<file path="config.mk">
export PLATFORM = asap7
export DESIGN_NAME = time_set_ctrl
export DESIGN_NICKNAME = d
export VERILOG_FILES = /design/src/rtl/time_set_pkg.sv /design/src/rtl/btn_conditioner.sv /design/src/rtl/time_set_ctrl.sv
export SDC_FILE = /design/constraint.sdc
export NUM_CORES = 1
export LEC_CHECK = 0
export ABC_AREA = 1
export BUFFER_PORTS_ARGS = -buffer_cell BUFx2_ASAP7_75t_R
export CORE_AREA = 2.5 2.5 14.5 14.7
export CORNER = TC
export DETAILED_ROUTE_END_ITERATION = 8
export DIE_AREA = 0 0 17 17.2
export GPL_ROUTABILITY_DRIVEN = 0
export PLACE_DENSITY = 0.79
export SLEW_MARGIN = 0
export SYNTH_ARGS = -nofsm -noshare
export SYNTH_HDL_FRONTEND = slang
export SYNTH_SLANG_ARGS = --single-unit
</file>
<file path="constraint.sdc">
# times in ps, capacitances in fF
create_clock -name clk_100Hz -period 760 [get_ports clk_100Hz]
set_input_delay 0 -clock clk_100Hz [delete_from_list [all_inputs] [get_ports clk_100Hz]]
set_output_delay 0 -clock clk_100Hz [all_outputs]
set_load 2 [all_outputs]
</file>
<file path="src/rtl/time_set_pkg.sv">
// Shared types and constants for the time-entry controller and the times block.
package time_set_pkg;

   localparam int unsigned VAL_W = 6;

   typedef enum logic [2:0] {
      ST_IDLE,
      ST_EDIT_HOUR,
      ST_EDIT_MIN,
      ST_EDIT_REM,
      ST_COMMIT_CLK,
      ST_COMMIT_REM
   } state_e;

   localparam logic [1:0] SET_RUN = 2'b00;
   localparam logic [1:0] SET_CLK = 2'b01;
   localparam logic [1:0] SET_REM = 2'b10;

   localparam logic [1:0] FIELD_NONE = 2'b00;
   localparam logic [1:0] FIELD_HOUR = 2'b01;
   localparam logic [1:0] FIELD_MIN  = 2'b10;
   localparam logic [1:0] FIELD_REM  = 2'b11;

   localparam logic [VAL_W-1:0] HOUR_MAX = VAL_W'(23);
   localparam logic [VAL_W-1:0] MIN_MAX  = VAL_W'(59);
   localparam logic [VAL_W-1:0] REM_MIN  = VAL_W'(1);
   localparam logic [VAL_W-1:0] REM_RST  = VAL_W'(10);

   function automatic logic [VAL_W-1:0] clamp_max(input logic [VAL_W-1:0] v,
                                                  input logic [VAL_W-1:0] hi);
      return (v > hi) ? hi : v;
   endfunction

   // One modular step inside [lo, hi]; up=0 steps down.
   function automatic logic [VAL_W-1:0] step_wrap(input logic [VAL_W-1:0] v,
                                                  input logic [VAL_W-1:0] lo,
                                                  input logic [VAL_W-1:0] hi,
                                                  input logic             up);
      if (up) return (v >= hi) ? lo : v + VAL_W'(1);
      return (v <= lo) ? hi : v - VAL_W'(1);
   endfunction

endpackage

</file>
<file path="src/rtl/btn_conditioner.sv">
// Per-button synchroniser, debounce, rising-edge press pulse and optional auto-repeat.
module btn_conditioner #(
   parameter bit          REPEAT_EN  = 1'b0,
   parameter int unsigned REPEAT_DLY = 50,
   parameter int unsigned REPEAT_PER = 10
) (
   input  logic clk_100Hz,
   input  logic reset,
   input  logic btn_raw,
   output logic press
);
   import time_set_pkg::*;

   // Repeat counter parks at REPEAT_DLY and reloads so the next hit is REPEAT_PER later
   // (assumes REPEAT_DLY >= REPEAT_PER).
   localparam int unsigned       CNT_W    = $clog2(REPEAT_DLY + 1);
   localparam logic [CNT_W-1:0]  DLY_C    = CNT_W'(REPEAT_DLY);
   localparam logic [CNT_W-1:0]  RELOAD_C = CNT_W'(REPEAT_DLY - REPEAT_PER + 1);

   logic             sync1_q, sync2_q;
   logic             deb_q, deb_d;
   logic             deb_dly_q;
   logic             press_q, press_d;
   logic [CNT_W-1:0] rep_cnt_q, rep_cnt_d;

   always_ff @(posedge clk_100Hz or posedge reset) begin
      if (reset) begin
         sync1_q   <= 1'b0;
         sync2_q   <= 1'b0;
         deb_q     <= 1'b0;
         deb_dly_q <= 1'b0;
         press_q   <= 1'b0;
         rep_cnt_q <= '0;
      end else begin
         sync1_q   <= btn_raw;
         sync2_q   <= sync1_q;
         deb_q     <= deb_d;
         deb_dly_q <= deb_q;
         press_q   <= press_d;
         rep_cnt_q <= rep_cnt_d;
      end
   end

   always_comb begin
      deb_d     = deb_q;
      rep_cnt_d = '0;
      press_d   = 1'b0;
      if (sync1_q == sync2_q) deb_d = sync2_q;
      if (deb_q) rep_cnt_d = (rep_cnt_q == DLY_C) ? RELOAD_C : rep_cnt_q + CNT_W'(1);
      press_d = deb_q & ~deb_dly_q;
      if (REPEAT_EN && deb_q && (rep_cnt_q == DLY_C)) press_d = 1'b1;
   end

   assign press = press_q;

endmodule

</file>
<file path="src/rtl/time_set_ctrl.sv">
// Time-entry controller: edits hour/minute/remind in a shadow copy and issues
// one-cycle commit strobes to the times block; also drives display field/blink.
module time_set_ctrl #(
   parameter int unsigned REPEAT_DLY = 50,
   parameter int unsigned REPEAT_PER = 10,
   parameter int unsigned TIMEOUT    = 1000,
   parameter int unsigned BLINK_HALF = 25
) (
   input  logic       clk_100Hz,
   input  logic       reset,
   input  logic       power_on,
   input  logic       btn_mode,
   input  logic       btn_up,
   input  logic       btn_down,
   input  logic       btn_confirm,
   input  logic [5:0] hour_in,
   input  logic [5:0] minute_in,
   output logic [1:0] set_all_times,
   output logic [5:0] btn_time_set,
   output logic [5:0] btn_min_set,
   output logic [1:0] edit_field,
   output logic [5:0] edit_value,
   output logic       blink
);
   import time_set_pkg::*;

   localparam int unsigned      TO_W    = $clog2(TIMEOUT + 1);
   localparam int unsigned      BL_W    = $clog2(BLINK_HALF + 1);
   localparam logic [TO_W-1:0]  TO_LAST = TO_W'(TIMEOUT - 1);
   localparam logic [BL_W-1:0]  BL_LAST = BL_W'(BLINK_HALF - 1);

   logic mode_p, up_p, down_p, conf_p;

   btn_conditioner #(.REPEAT_EN(1'b0), .REPEAT_DLY(REPEAT_DLY), .REPEAT_PER(REPEAT_PER)) u_mode (
      .clk_100Hz(clk_100Hz), .reset(reset), .btn_raw(btn_mode), .press(mode_p));
   btn_conditioner #(.REPEAT_EN(1'b1), .REPEAT_DLY(REPEAT_DLY), .REPEAT_PER(REPEAT_PER)) u_up (
      .clk_100Hz(clk_100Hz), .reset(reset), .btn_raw(btn_up), .press(up_p));
   btn_conditioner #(.REPEAT_EN(1'b1), .REPEAT_DLY(REPEAT_DLY), .REPEAT_PER(REPEAT_PER)) u_down (
      .clk_100Hz(clk_100Hz), .reset(reset), .btn_raw(btn_down), .press(down_p));
   btn_conditioner #(.REPEAT_EN(1'b0), .REPEAT_DLY(REPEAT_DLY), .REPEAT_PER(REPEAT_PER)) u_conf (
      .clk_100Hz(clk_100Hz), .reset(reset), .btn_raw(btn_confirm), .press(conf_p));

   state_e           state_q, state_d;
   logic [VAL_W-1:0] sh_hour_q, sh_hour_d, sh_min_q, sh_min_d, sh_rem_q, sh_rem_d;
   logic [VAL_W-1:0] rem_q, rem_d;
   logic [TO_W-1:0]  to_cnt_q, to_cnt_d;
   logic [BL_W-1:0]  bl_cnt_q, bl_cnt_d;
   logic             blink_q, blink_d;
   logic [1:0]       set_q, set_d, field_q, field_d;
   logic [VAL_W-1:0] bt_q, bt_d, bm_q, bm_d, value_q, value_d;
   logic             editing, any_pulse, timed_out;

   assign editing   = (state_q == ST_EDIT_HOUR) || (state_q == ST_EDIT_MIN) || (state_q == ST_EDIT_REM);
   assign any_pulse = mode_p | up_p | down_p | conf_p;
   assign timed_out = (to_cnt_q == TO_LAST) && !any_pulse;

   always_ff @(posedge clk_100Hz or posedge reset) begin
      if (reset) begin
         state_q   <= ST_IDLE;
         sh_hour_q <= '0;
         sh_min_q  <= '0;
         sh_rem_q  <= REM_RST;
         rem_q     <= REM_RST;
         to_cnt_q  <= '0;
         bl_cnt_q  <= '0;
         blink_q   <= 1'b0;
         set_q     <= SET_RUN;
         field_q   <= FIELD_NONE;
         bt_q      <= '0;
         bm_q      <= '0;
         value_q   <= '0;
      end else begin
         state_q   <= state_d;
         sh_hour_q <= sh_hour_d;
         sh_min_q  <= sh_min_d;
         sh_rem_q  <= sh_rem_d;
         rem_q     <= rem_d;
         to_cnt_q  <= to_cnt_d;
         bl_cnt_q  <= bl_cnt_d;
         blink_q   <= blink_d;
         set_q     <= set_d;
         field_q   <= field_d;
         bt_q      <= bt_d;
         bm_q      <= bm_d;
         value_q   <= value_d;
      end
   end

   always_comb begin
      state_d   = state_q;
      sh_hour_d = sh_hour_q;
      sh_min_d  = sh_min_q;
      sh_rem_d  = sh_rem_q;
      rem_d     = rem_q;
      to_cnt_d  = (editing && !any_pulse) ? to_cnt_q + TO_W'(1) : '0;
      bl_cnt_d  = '0;
      blink_d   = 1'b0;
      set_d     = SET_RUN;
      field_d   = FIELD_NONE;
      bt_d      = bt_q;
      bm_d      = bm_q;
      value_d   = '0;

      case (state_q)
         ST_IDLE: begin
            if (mode_p && power_on) begin
               state_d   = ST_EDIT_HOUR;
               sh_hour_d = clamp_max(hour_in, HOUR_MAX);
               sh_min_d  = clamp_max(minute_in, MIN_MAX);
               sh_rem_d  = rem_q;
            end
         end
         ST_EDIT_HOUR, ST_EDIT_MIN, ST_EDIT_REM: begin
            // Priority: abort, confirm, mode, then a lone up/down step.
            if (!power_on || timed_out) begin
               state_d = ST_IDLE;
            end else if (conf_p) begin
               state_d = (state_q == ST_EDIT_REM) ? ST_COMMIT_REM : ST_COMMIT_CLK;
            end else if (mode_p) begin
               state_d = (state_q == ST_EDIT_HOUR) ? ST_EDIT_MIN :
                         (state_q == ST_EDIT_MIN)  ? ST_EDIT_REM : ST_EDIT_HOUR;
            end else if (up_p ^ down_p) begin
               if (state_q == ST_EDIT_HOUR)     sh_hour_d = step_wrap(sh_hour_q, VAL_W'(0), HOUR_MAX, up_p);
               else if (state_q == ST_EDIT_MIN) sh_min_d  = step_wrap(sh_min_q, VAL_W'(0), MIN_MAX, up_p);
               else                             sh_rem_d  = step_wrap(sh_rem_q, REM_MIN, HOUR_MAX, up_p);
            end
         end
         default: state_d = ST_IDLE;
      endcase

      // Outputs are registered from the next state so they line up with it.
      case (state_d)
         ST_EDIT_HOUR: begin field_d = FIELD_HOUR; value_d = sh_hour_d; end
         ST_EDIT_MIN:  begin field_d = FIELD_MIN;  value_d = sh_min_d;  end
         ST_EDIT_REM:  begin field_d = FIELD_REM;  value_d = sh_rem_d;  end
         ST_COMMIT_CLK: begin
            set_d = SET_CLK;
            bt_d  = sh_hour_d;
            bm_d  = sh_min_d;
         end
         ST_COMMIT_REM: begin
            set_d = SET_REM;
            bt_d  = sh_rem_d;
            bm_d  = '0;
            rem_d = sh_rem_d;
         end
         default: ;
      endcase

      if (field_d != FIELD_NONE) begin
         if (state_d != state_q) begin
            bl_cnt_d = '0;
            blink_d  = 1'b0;
         end else if (bl_cnt_q == BL_LAST) begin
            bl_cnt_d = '0;
            blink_d  = ~blink_q;
         end else begin
            bl_cnt_d = bl_cnt_q + BL_W'(1);
            blink_d  = blink_q;
         end
      end
   end

   assign set_all_times = set_q;
   assign btn_time_set  = bt_q;
   assign btn_min_set   = bm_q;
   assign edit_field    = field_q;
   assign edit_value    = value_q;
   assign blink         = blink_q;

endmodule
</file>
==> impl_metrics.ini, run 1 <==
[pwr]
p_sw_frac = 0.440
pwr-share-seq = 0.377
clockPowerShare = 0.183
power-per-cell-area_nw_per_um2 = 4880
p_int_uw = 268
switching_power_uw = 211
max-vdd-ir-drop_mv = 1.72
power.total_uw = 479
leakagePower_uw = 0.0641
power_frac_comb = 0.440

[cts]
cts_root_buffer = BUFx4
cts_sinks = 96
clk-insertion-delay-late_ps = 69
clk_pin_slew_ps = 31
numCtsBuffers = 9
clockBufferDepth = 2
cts_tree = built
h-tree-depth = 3
postCtsSetupBuffers = 0

[floorplan]
start_util = 0.594
die_x_um = 17
core_area_um2 = 142
die_y_um = 17.2
rows = 44
pin_count = 42
die_area_um2 = 292

[routing]
wl_per_cell_um = 1.79
finalWirelength_mm = 1.61
first_iter_violations = 143
drc = 0
ant_nets = 0
via_count = 5772
via_per_inst = 6.44
firstDrtPassIters = 4

[finish]
nFillCells = 696
drive_gt1_frac = 0.239
seqCellArea_um2 = 36.4
multi_input_area_um2 = 41.1
final_cells = 896
n_antenna_cell = 0
nets = 822
area_growth_pct = 16.6

[logic_synthesis]
netlist_area_um2 = 84.2
yosys_register_bits = 96
synth_warnings = 1
synth_area_per_cell_um2 = 0.135
ys_seq_area_frac = 0.432
yosysUniqueCellTypes = 35
netlist_instances = 623

[sta]
worst_slew_pin_slew_ps = 204
rsz0062_at_grt = no
clock.fmax_ghz = 1.92
slew_violations = 0
setup_viol = 0
period_share = 0.687
max-slew-margin-rel = 0.364
whs_ps = 3.96
setup_tns_ps = 0
hold_violations = 0
min_period_ps = 522
clock_skew_ps = 5.58

[status]
status = finished, final reports clean

[setup_path]
r2r_end = edit_value[4]
cp.arrival_ps = 571
start_kind = flip-flop
worstPathCellList = INVx1 -> AO21x1 -> INVx1 -> NAND3x1 -> OAI21x1 -> NOR2x1 -> NAND2x1 -> NAND3x1
critical_path_class = reg -> reg
r2r-start = state_q[2]
reg2reg_depth = 8
critPathMaxStageDelay_ps = 104
worstPathMaxFanout = 20
critPathRequiredTime_ps = 809
crit_path_end_kind = flip-flop
slowest_stage = NAND3x1
rrSetupSlack_ps = 238

[place]
dp_hpwl_mm = 1.20
io_buffers = 41
dp_cells = 831

[grt]
grt_usage = 0.0685
grt_max_degree = 51
grt-ovfl-total = 0
grt_pass1_wl_mm = 2.65
first_global_vias = 5374

[worst_hold_path]
holdPathEnd = sh_hour_q[4]
holdPathStages = 6
min_path_type = in -> reg
worstHoldStart = hour_in[5]

[run]
maxCapViolCount = 0
## layout make-up
| cell class | instances | share of cell area |
|---|---|---|
| Timing Repair Buffer | 91 | 0.0677 |
| Clock inverter | 6 | 0.0104 |
| Tie cell | 96 | 0.0428 |
| Inverter | 115 | 0.0526 |
| Sequential cell | 96 | 0.371 |
| Multi-Input combinational cell | 394 | 0.418 |
| Tap cell | 88 | 0.0261 |
| Clock buffer | 10 | 0.0114 |
## critical path: cells and delay by family, from the launching register on
family	cells	cell delay [ps]
simple gates	4	183
compound gates	2	141
buf+inv	2	97
flops	1	81
## layer usage
layer / vias to the layer above / GRT usage / share of wire / wire [um]
M2: 3236 / 0.149 / 0.36 / 584
M3: 277 / 0.146 / 0.53 / 859
M5: 0 / 0.0183 / 0.021 / 33
M4: 37 / 0.0170 / 0.080 / 129
M7: - / 0 / 0 / 0
M1: 2222 / - / - / -
M6: 0 / 0 / 0 / 0
## logic make-up (layout without fill, tap and decap cells)
| kind of cell | after synthesis | in the layout | synth area share |
|---|---|---|---|
| xor+xnor | 17 | 17 | 0.0324 |
| compound gates | 138 | 138 | 0.186 |
| other cells | 1 | 96 | 0.000519 |
| buf+inv | 132 | 222 | 0.0798 |
| fa+ha+maj | 4 | 4 | 0.00623 |
| simple gates | 235 | 235 | 0.263 |
| flops | 96 | 96 | 0.432 |
## cells in the final DEF (no fill, tap or decap), types with 3 or more instances in the layout
| cell type | count |
|---|---|
| AND2x2 | 21 |
| AND3x1 | 23 |
| AO21x1 | 22 |
| AO22x1 | 5 |
| AOI21x1 | 28 |
| AOI22x1 | 3 |
| BUFx2 | 90 |
| BUFx4 | 9 |
| DFFASRHQNx1 | 96 |
| INVx1 | 107 |
| INVx2 | 7 |
| INVx3 | 3 |
| MAJx2 | 4 |
| NAND2x1 | 82 |
| NAND2x2 | 6 |
| NAND3x1 | 8 |
| NOR2x1 | 72 |
| NOR3x1 | 6 |
| OA21x2 | 19 |
| OA22x2 | 5 |
| OAI21x1 | 50 |
| OR2x2 | 4 |
| OR3x1 | 5 |
| TIEHIx1 | 96 |
| XOR2x2 | 16 |
## worst max path at each step
stage / from / end / slack (ps) / cells past startpoint
floorplan: reset / rem_q[1] / 389 / 1
global placement: state_q[2] / edit_value[4] / 250 / 8
detailed placement: state_q[2] / edit_value[4] / 239 / 8
CTS: state_q[2] / edit_value[4] / 240 / 8
global route: state_q[2] / edit_value[1] / 218 / 8
finish: state_q[2] / edit_value[4] / 238 / 8
## stage by stage
step	worst slack [ps]	instance area [um^2]	util
2_1_floorplan	389	88.4	-
3_3_place_gp	250	92.5	0.652
3_5_place_dp	239	92.5	0.652
4_1_cts	240	98.2	0.693
5_1_grt	218	98.2	0.693
6_report	238	98.2	0.693
## registers in the layout (all words and copies together), names as in the netlist, 2 cells and up
name and count:
bl_cnt_q 5, u_down.rep_cnt_q 6, set_all_times 2, btn_time_set 6, sh_min_q 6, to_cnt_q 10
state_q 3, rem_q 6, sh_rem_q 6, btn_min_set 6, u_up.rep_cnt_q 6, edit_value 6
sh_hour_q 6
## repair_timing
action / in CTS / in global routing
hold endpoints to repair: 78 / 0
hold buffers: 49 / 0
gates resized for setup: 0 / 0
## synth_stat cells
| cell | n | area, um^2 |
|---|---|---|
| INVx1 | 108 | 4.72 |
| OAI22x1 | 2 | 0.292 |
| NAND3x1 | 8 | 1.28 |
| AO32x1 | 2 | 0.233 |
| OR4x1 | 2 | 0.204 |
| AND3x1 | 23 | 2.01 |
| AOI21x1 | 28 | 3.27 |
| BUFx12f | 1 | 0.262 |
| NOR2x2 | 1 | 0.146 |
| NOR2x1 | 72 | 6.30 |
| OA21x2 | 19 | 1.94 |
| OR3x1 | 5 | 0.437 |
| XNOR2x2 | 1 | 0.160 |
| AOI211x1 | 2 | 0.350 |
| NOR3x1 | 6 | 0.962 |
| NAND2x2 | 6 | 0.875 |
| AND2x2 | 21 | 1.84 |
| AO21x1 | 22 | 1.92 |
| BUFx6f | 1 | 0.146 |
| MAJx2 | 4 | 0.525 |
| OR2x2 | 4 | 0.350 |
| XOR2x2 | 16 | 2.57 |
| BUFx4f | 2 | 0.233 |
| NAND2x1 | 82 | 7.17 |
| BUFx2 | 13 | 0.948 |
| OA22x2 | 5 | 0.729 |
| AO22x1 | 5 | 0.656 |
| AND2x4 | 1 | 0.146 |
| DFFASRHQNx1 | 96 | 36.4 |
| TIEHIx1 | 1 | 0.0437 |
| AND4x1 | 2 | 0.204 |
| OAI21x1 | 50 | 5.83 |
| INVx2 | 7 | 0.408 |
| AND5x1 | 2 | 0.233 |
| AOI22x1 | 3 | 0.437 |
## power groups by stage
stage	Combinational (uW)	Sequential, uW	Clock [uW]
after floorplan	193	169	0
after global placement	203	183	0
after detailed placement	206	184	0
after CTS	211	180	88.0
after global routing	222	182	92.3
final	211	181	87.8
Note: power is estimated with default switching activity, not from simulation.
==> run 2, diff against run 1 <==
- ABC_AREA: 1 -> 0
- CORE_AREA: 2.5 2.5 14.5 14.7 -> 2.5 2.5 14.9 15.1
- DIE_AREA: 0 0 17 17.2 -> 0 0 17.4 17.6
- PLACE_DENSITY: 0.79 -> 0.77
- clock period: 760 -> 475 ps (I/O delays scaled with it)
==> run 2 against run 1 <==
Compared with the run above: sequential share of layout area up 1.2 points; die area is 4.7% higher; worst hold slack worse by 2.3 ps; wire length up 2.7%; clock skew decreased by 0.39 ps; flip-flop and latch count is the same; first-iteration DRC count is 43% higher; register-to-register slack got worse by 140 ps; global-route usage shrank 0.27 points; via count is 0.31% higher; critical endpoint is now btn_time_set[2].
==> impl_metrics.ini, run 2 <==
[status]
status = finished, final reports clean

[logic_synthesis]
synth_top_area_share = 0.437
synth_common_cells = DFFASRHQNx1, INVx1, AND2x2
yosys-top-cells-area = DFFASRHQNx1, INVx1, OA21x2, AND2x2, AND3x1
netlist_area_um2 = 83.2
synthFlopType = DFFASRHQNx1
synth_area_per_cell_um2 = 0.147
ys_seq_area_frac = 0.437
yosysMostFrequentCell = DFFASRHQNx1
yosys.area.top_type = DFFASRHQNx1
netlist_instances = 566
synth_warnings = 1
yosysUniqueCellTypes = 50
async_flop_share = 1.00
yosys_register_bits = 96

[floorplan]
die_y_um = 17.6
start_util = 0.556
die_area_um2 = 306
rows = 45
die_x_um = 17.4
core_area_um2 = 150
pin_count = 42

[pwr]
power.total_uw = 706
pwr-share-seq = 0.401
leakagePower_uw = 0.0645
max-vdd-ir-drop_mv = 2.27
power-per-cell-area_nw_per_um2 = 7410
p_sw_frac = 0.384
switching_power_uw = 271
p_int_uw = 434
clockPowerShare = 0.203
power_frac_comb = 0.396

[setup_path]
worstPathMaxFanout = 22
start_kind = flip-flop
crit_path_end_kind = flip-flop
critical_path_class = reg -> reg
critPathRequiredTime_ps = 537
rrSetupSlack_ps = 98
cp.arrival_ps = 439

[cts]
cts_root_buffer = BUFx4
numCtsBuffers = 9
clk_pin_slew_ps = 29
post_cts_resize_count = 0
cts_tree = built
clockBufferDepth = 2
cts_hold_buf = 39
clk-insertion-delay-late_ps = 67
postCtsSetupBuffers = 0
cts_sinks = 96
h-tree-depth = 3

[routing]
wl_m2_um = 573
via_per_inst = 7.09
via_count = 5790
drc = 0
first_iter_violations = 205
wl_per_cell_um = 2.02
m4_length_um = 192
ant_nets = 0
firstDrtPassIters = 4
finalWirelength_mm = 1.65
dr_wl_m3_um = 839

[finish]
multi_input_area_um2 = 39.7
area_growth_pct = 14.4
nets = 741
seqCellArea_um2 = 36.4
nFillCells = 714
largest_reg_flops = 10
final_cell_mix = DFFASRHQNx1, TIEHIx1, BUFx2
post-route-util = 0.636
n_antenna_cell = 0
largest-register = to_cnt_q
drive_gt1_frac = 0.370

[sta]
hold_violations = 0
min_period_ps = 377
worst_slew_pin_slew_ps = 199
clock_skew_ps = 5.19
max-slew-margin-rel = 0.379
clock.fmax_ghz = 2.65
slew_violations = 0
rsz0062_at_grt = no
period_share = 0.793
setup_tns_ps = 0
whs_ps = 1.68
setup_viol = 0

[worst_hold_path]
min_path_type = in -> reg

[grt]
grt-busiest-layer = M2
grt-ovfl-total = 0
use_m2 = 0.146
grt_usage = 0.0658
grt_max_degree = 61
grt_pass1_wl_mm = 2.64
globalRoutem3Util = 0.135
first_global_vias = 5283
m4_usage = 0.0231

[place]
io_buffers = 41
dp_hpwl_mm = 1.22

[run]
maxCapViolCount = 0
## run 2: cell type report
type | count | area share
clock buffer | 12 | 0.0152
clock inverter | 4 | 0.00858
inverter | 85 | 0.0409
multi-input combinational | 350 | 0.417
sequential | 96 | 0.382
tap | 90 | 0.0276
tie | 96 | 0.0441
timing repair buffer | 84 | 0.0648
## run 2: logic make-up after synthesis
logic type | Yosys count | share of synthesized area
AOI/OAI and AO/OA | 134 | 0.211
xor gates and xnor gates | 23 | 0.0445
adders and majority gates | 4 | 0.00631
buffers and inverters | 119 | 0.0855
DFF | 96 | 0.437
other | 1 | 0.000526
and+or+nand+nor | 189 | 0.215
## run 2: worst max-delay path: stages (launching register included)
cell         delay, ps
DFFASRHQNx1        100
AND2x4              40
OR3x2               42
AO211x2             54
AO21x1              61
AO211x2             36
OA211x2             35
## run 2: worst paths after layout
path	start	end	cells past startpoint
worst min register to register	u_down.sync1_q	u_down.sync2_q	1
min in group asynchronous	reset	u_mode.sync2_q	5
max in group asynchronous	reset	bl_cnt_q[1]	6
worst max-delay path	state_q[0]	btn_time_set[2]	6
worst min-delay path	hour_in[0]	sh_hour_q[0]	4
worst max register to register	state_q[0]	btn_time_set[2]	6
## run 2: power by group through the flow
stage	clock network [uW]	logic [uW]	registers (uW)
floorplan	0	269	258
global placement	0	270	286
detailed placement	0	272	287
CTS	145	278	282
global route	152	293	286
finish	143	280	283
## run 2: through the flow
step / setup slack [ps] / area (um^2) / std cells
floorplan: 104 / 87.4 / 661
global placement: 108 / 90.0 / 761
detailed placement: 104 / 90.0 / 761
CTS: 98.9 / 95.1 / 816
global route: 89.1 / 95.2 / 817
finish: 98.2 / 95.2 / 817
## run 2: layer usage
| metal | part of all wire | vias to the layer above |
|---|---|---|
| M7 | 0 | - |
| M6 | 0 | 0 |
| M5 | 0.027 | 2 |
| M4 | 0.12 | 41 |
| M3 | 0.51 | 388 |
| M2 | 0.35 | 3190 |
| M1 | - | 2169 |
==> run 3, diff against run 2 <==
- ABC_AREA: 0 -> 1
- CORE_AREA: 2.5 2.5 14.9 15.1 -> 2.5 2.5 14.5 14.7
- DIE_AREA: 0 0 17.4 17.6 -> 0 0 17 17.2
- PLACE_DENSITY: 0.77 -> 0.79
- clock period: 475 -> 370 ps (I/O delays scaled with it)
==> run 3 against run 2 <==
Compared with the run above: largest cell class unchanged; non-clock buffer count rose by 21; sequential share of layout area fell by 1.6 points; critical path type unchanged; final cell count rose by 11%.
==> impl_metrics.ini, run 3 (same netlist as run 1, synthesis figures left out) <==
[finish]
nFillCells = 696
area_growth_pct = 18.0
largest_reg_flops = 10
drive_gt1_frac = 0.254
largest-register = to_cnt_q
final_cell_mix = INVx1, DFFASRHQNx1, TIEHIx1
n_antenna_cell = 0
final_cells = 910
nets = 836
layout_commonest_cell = INVx1
final_area_um2 = 99.4

[status]
status = finished, final reports clean

[place]
dp_cells = 845
post-place-ws_ps = 5.61
io_buffers = 41
dp_hpwl_mm = 1.22
dpl_cell_area_um2 = 93.7

[sta]
worst_slew_pin_slew_ps = 200
rsz0062_at_grt = no
min_period_ps = 352
clock.fmax_ghz = 2.84
period_share = 0.950
slew_violations = 0
setup_ws_ps = 18.5
clock_skew_ps = 5.31
setup_viol = 0
hold_violations = 0
setup_tns_ps = 0
max-slew-margin-rel = 0.376

[grt]
grt_pass1_wl_mm = 2.61
grt_usage = 0.0674
first_global_vias = 5306
grt_max_degree = 57
grt-ovfl-total = 0

[routing]
wl_m2_um = 594
first_iter_violations = 122
via_per_inst = 6.26
dr_wl_m3_um = 845
firstDrtPassIters = 3
via_count = 5698
ant_nets = 0
finalWirelength_mm = 1.59
m4_length_um = 123
wl_per_cell_um = 1.75
drc = 0

[worst_hold_path]
min_path_type = in -> reg

[pwr]
leakagePower_uw = 0.0669
power-per-cell-area_nw_per_um2 = 10000
power.total_uw = 995
max-vdd-ir-drop_mv = 3.31

[floorplan]
die_area_um2 = 292
die_x_um = 17
die_y_um = 17.2
pin_count = 42
start_util = 0.594
rows = 44
core_area_um2 = 142

[setup_path]
path_buf_inv = 2
cp.arrival_ps = 399
worstPathMaxFanout = 5
critical_path_class = reg -> reg
start_kind = flip-flop
critPathMaxStageDelay_ps = 80
critPathRequiredTime_ps = 418
crit_path_end_kind = flip-flop
worstPathCellList = INVx1 -> AO21x1 -> INVx1 -> NAND3x1 -> OAI21x1 -> NOR2x1 -> NAND2x1 -> NAND3x1
cp_top_family = simple AND/OR/NAND/NOR gates
slowest_stage = DFFASRHQNx1

[run]
maxCapViolCount = 0

[cts]
numCtsBuffers = 9
clk_pin_slew_ps = 27
clk-insertion-delay-late_ps = 67
cts_root_buffer = BUFx4
clockBufferDepth = 2
h-tree-depth = 3
cts_sinks = 96
cts_tree = built
==> run 3: changes by cell type in the layout (fill, tap and decap cells not counted), sizes merged, moves of 12 or more <==
cell and change:
OAI21 +38, OR3 -20, OA21 -13, NOR2 +58, AND2 -15, BUF +22
INV +31, AO221 -12, OR2 -12, AND4 -16, OA211 -19, AOI21 +22
NAND2 +65, XNOR2 -12
==> run 3: layer usage <==
layer / vias to the layer above / share of wire / GRT usage
M2: 3154 / 0.37 / 0.151
M4: 31 / 0.077 / 0.0144
M6: 0 / 0 / 0
M7: - / 0 / 0
M1: 2251 / - / -
M5: 0 / 0.019 / 0.0161
M3: 262 / 0.53 / 0.144
==> run 3: timing repair <==
action	CTS	global route
endpoints found under the setup margin	0	16
setup buffers	0	2
hold buffers	46	1
resized for setup	0	2
hold endpoints to repair	82	8
==> run 3: tightest hold or removal path, delay by kind of cell <==
kind / cells / cell delay [ps]
AOI/OAI and AO/OA: 2 / 29
buffers and inverters: 3 / 41
and+or+nand+nor: 1 / 16
==> run 3: through the flow <==
| stage | utilization | hold WS [ps] |
|---|---|---|
| after floorplan | - | -10.4 |
| final | 0.701 | 3.30 |
| after global routing | 0.701 | 0.806 |
| after global placement | 0.661 | 5.56 |
| after detailed placement | 0.661 | 5.55 |
| after CTS | 0.698 | 0.394 |
==> run 3: cell type report <==
class                           instances  area [um^2]  area share
Clock inverter                          3        0.262     0.00264
Sequential cell                        96         36.4       0.366
Tap cell                               88         2.57      0.0258
Multi-Input combinational cell        394         41.2       0.415
Tie cell                               96         4.20      0.0423
Inverter                              115         5.16      0.0519
Clock buffer                           13         1.57      0.0158
Timing Repair Buffer                  105         8.02      0.0807
==> run 3: final timing paths <==
check                              from               end  slack (ps)  cells after the start
min in group asynchronous         reset      u_up.sync1_q           9                      5
min                          hour_in[3]      sh_hour_q[3]           3                      6
max in group asynchronous         reset       sh_min_q[2]         248                      6
max reg2reg                  state_q[2]     edit_value[1]          18                      8
max                          state_q[2]     edit_value[1]          18                      8
min reg2reg                u_mode.deb_q  u_mode.deb_dly_q          51                      1
==> run 3: power breakdown <==
part	switching, uW	internal, uW
logic	258	188
registers	59.6	302
clock network	104	82.3
total	422	573
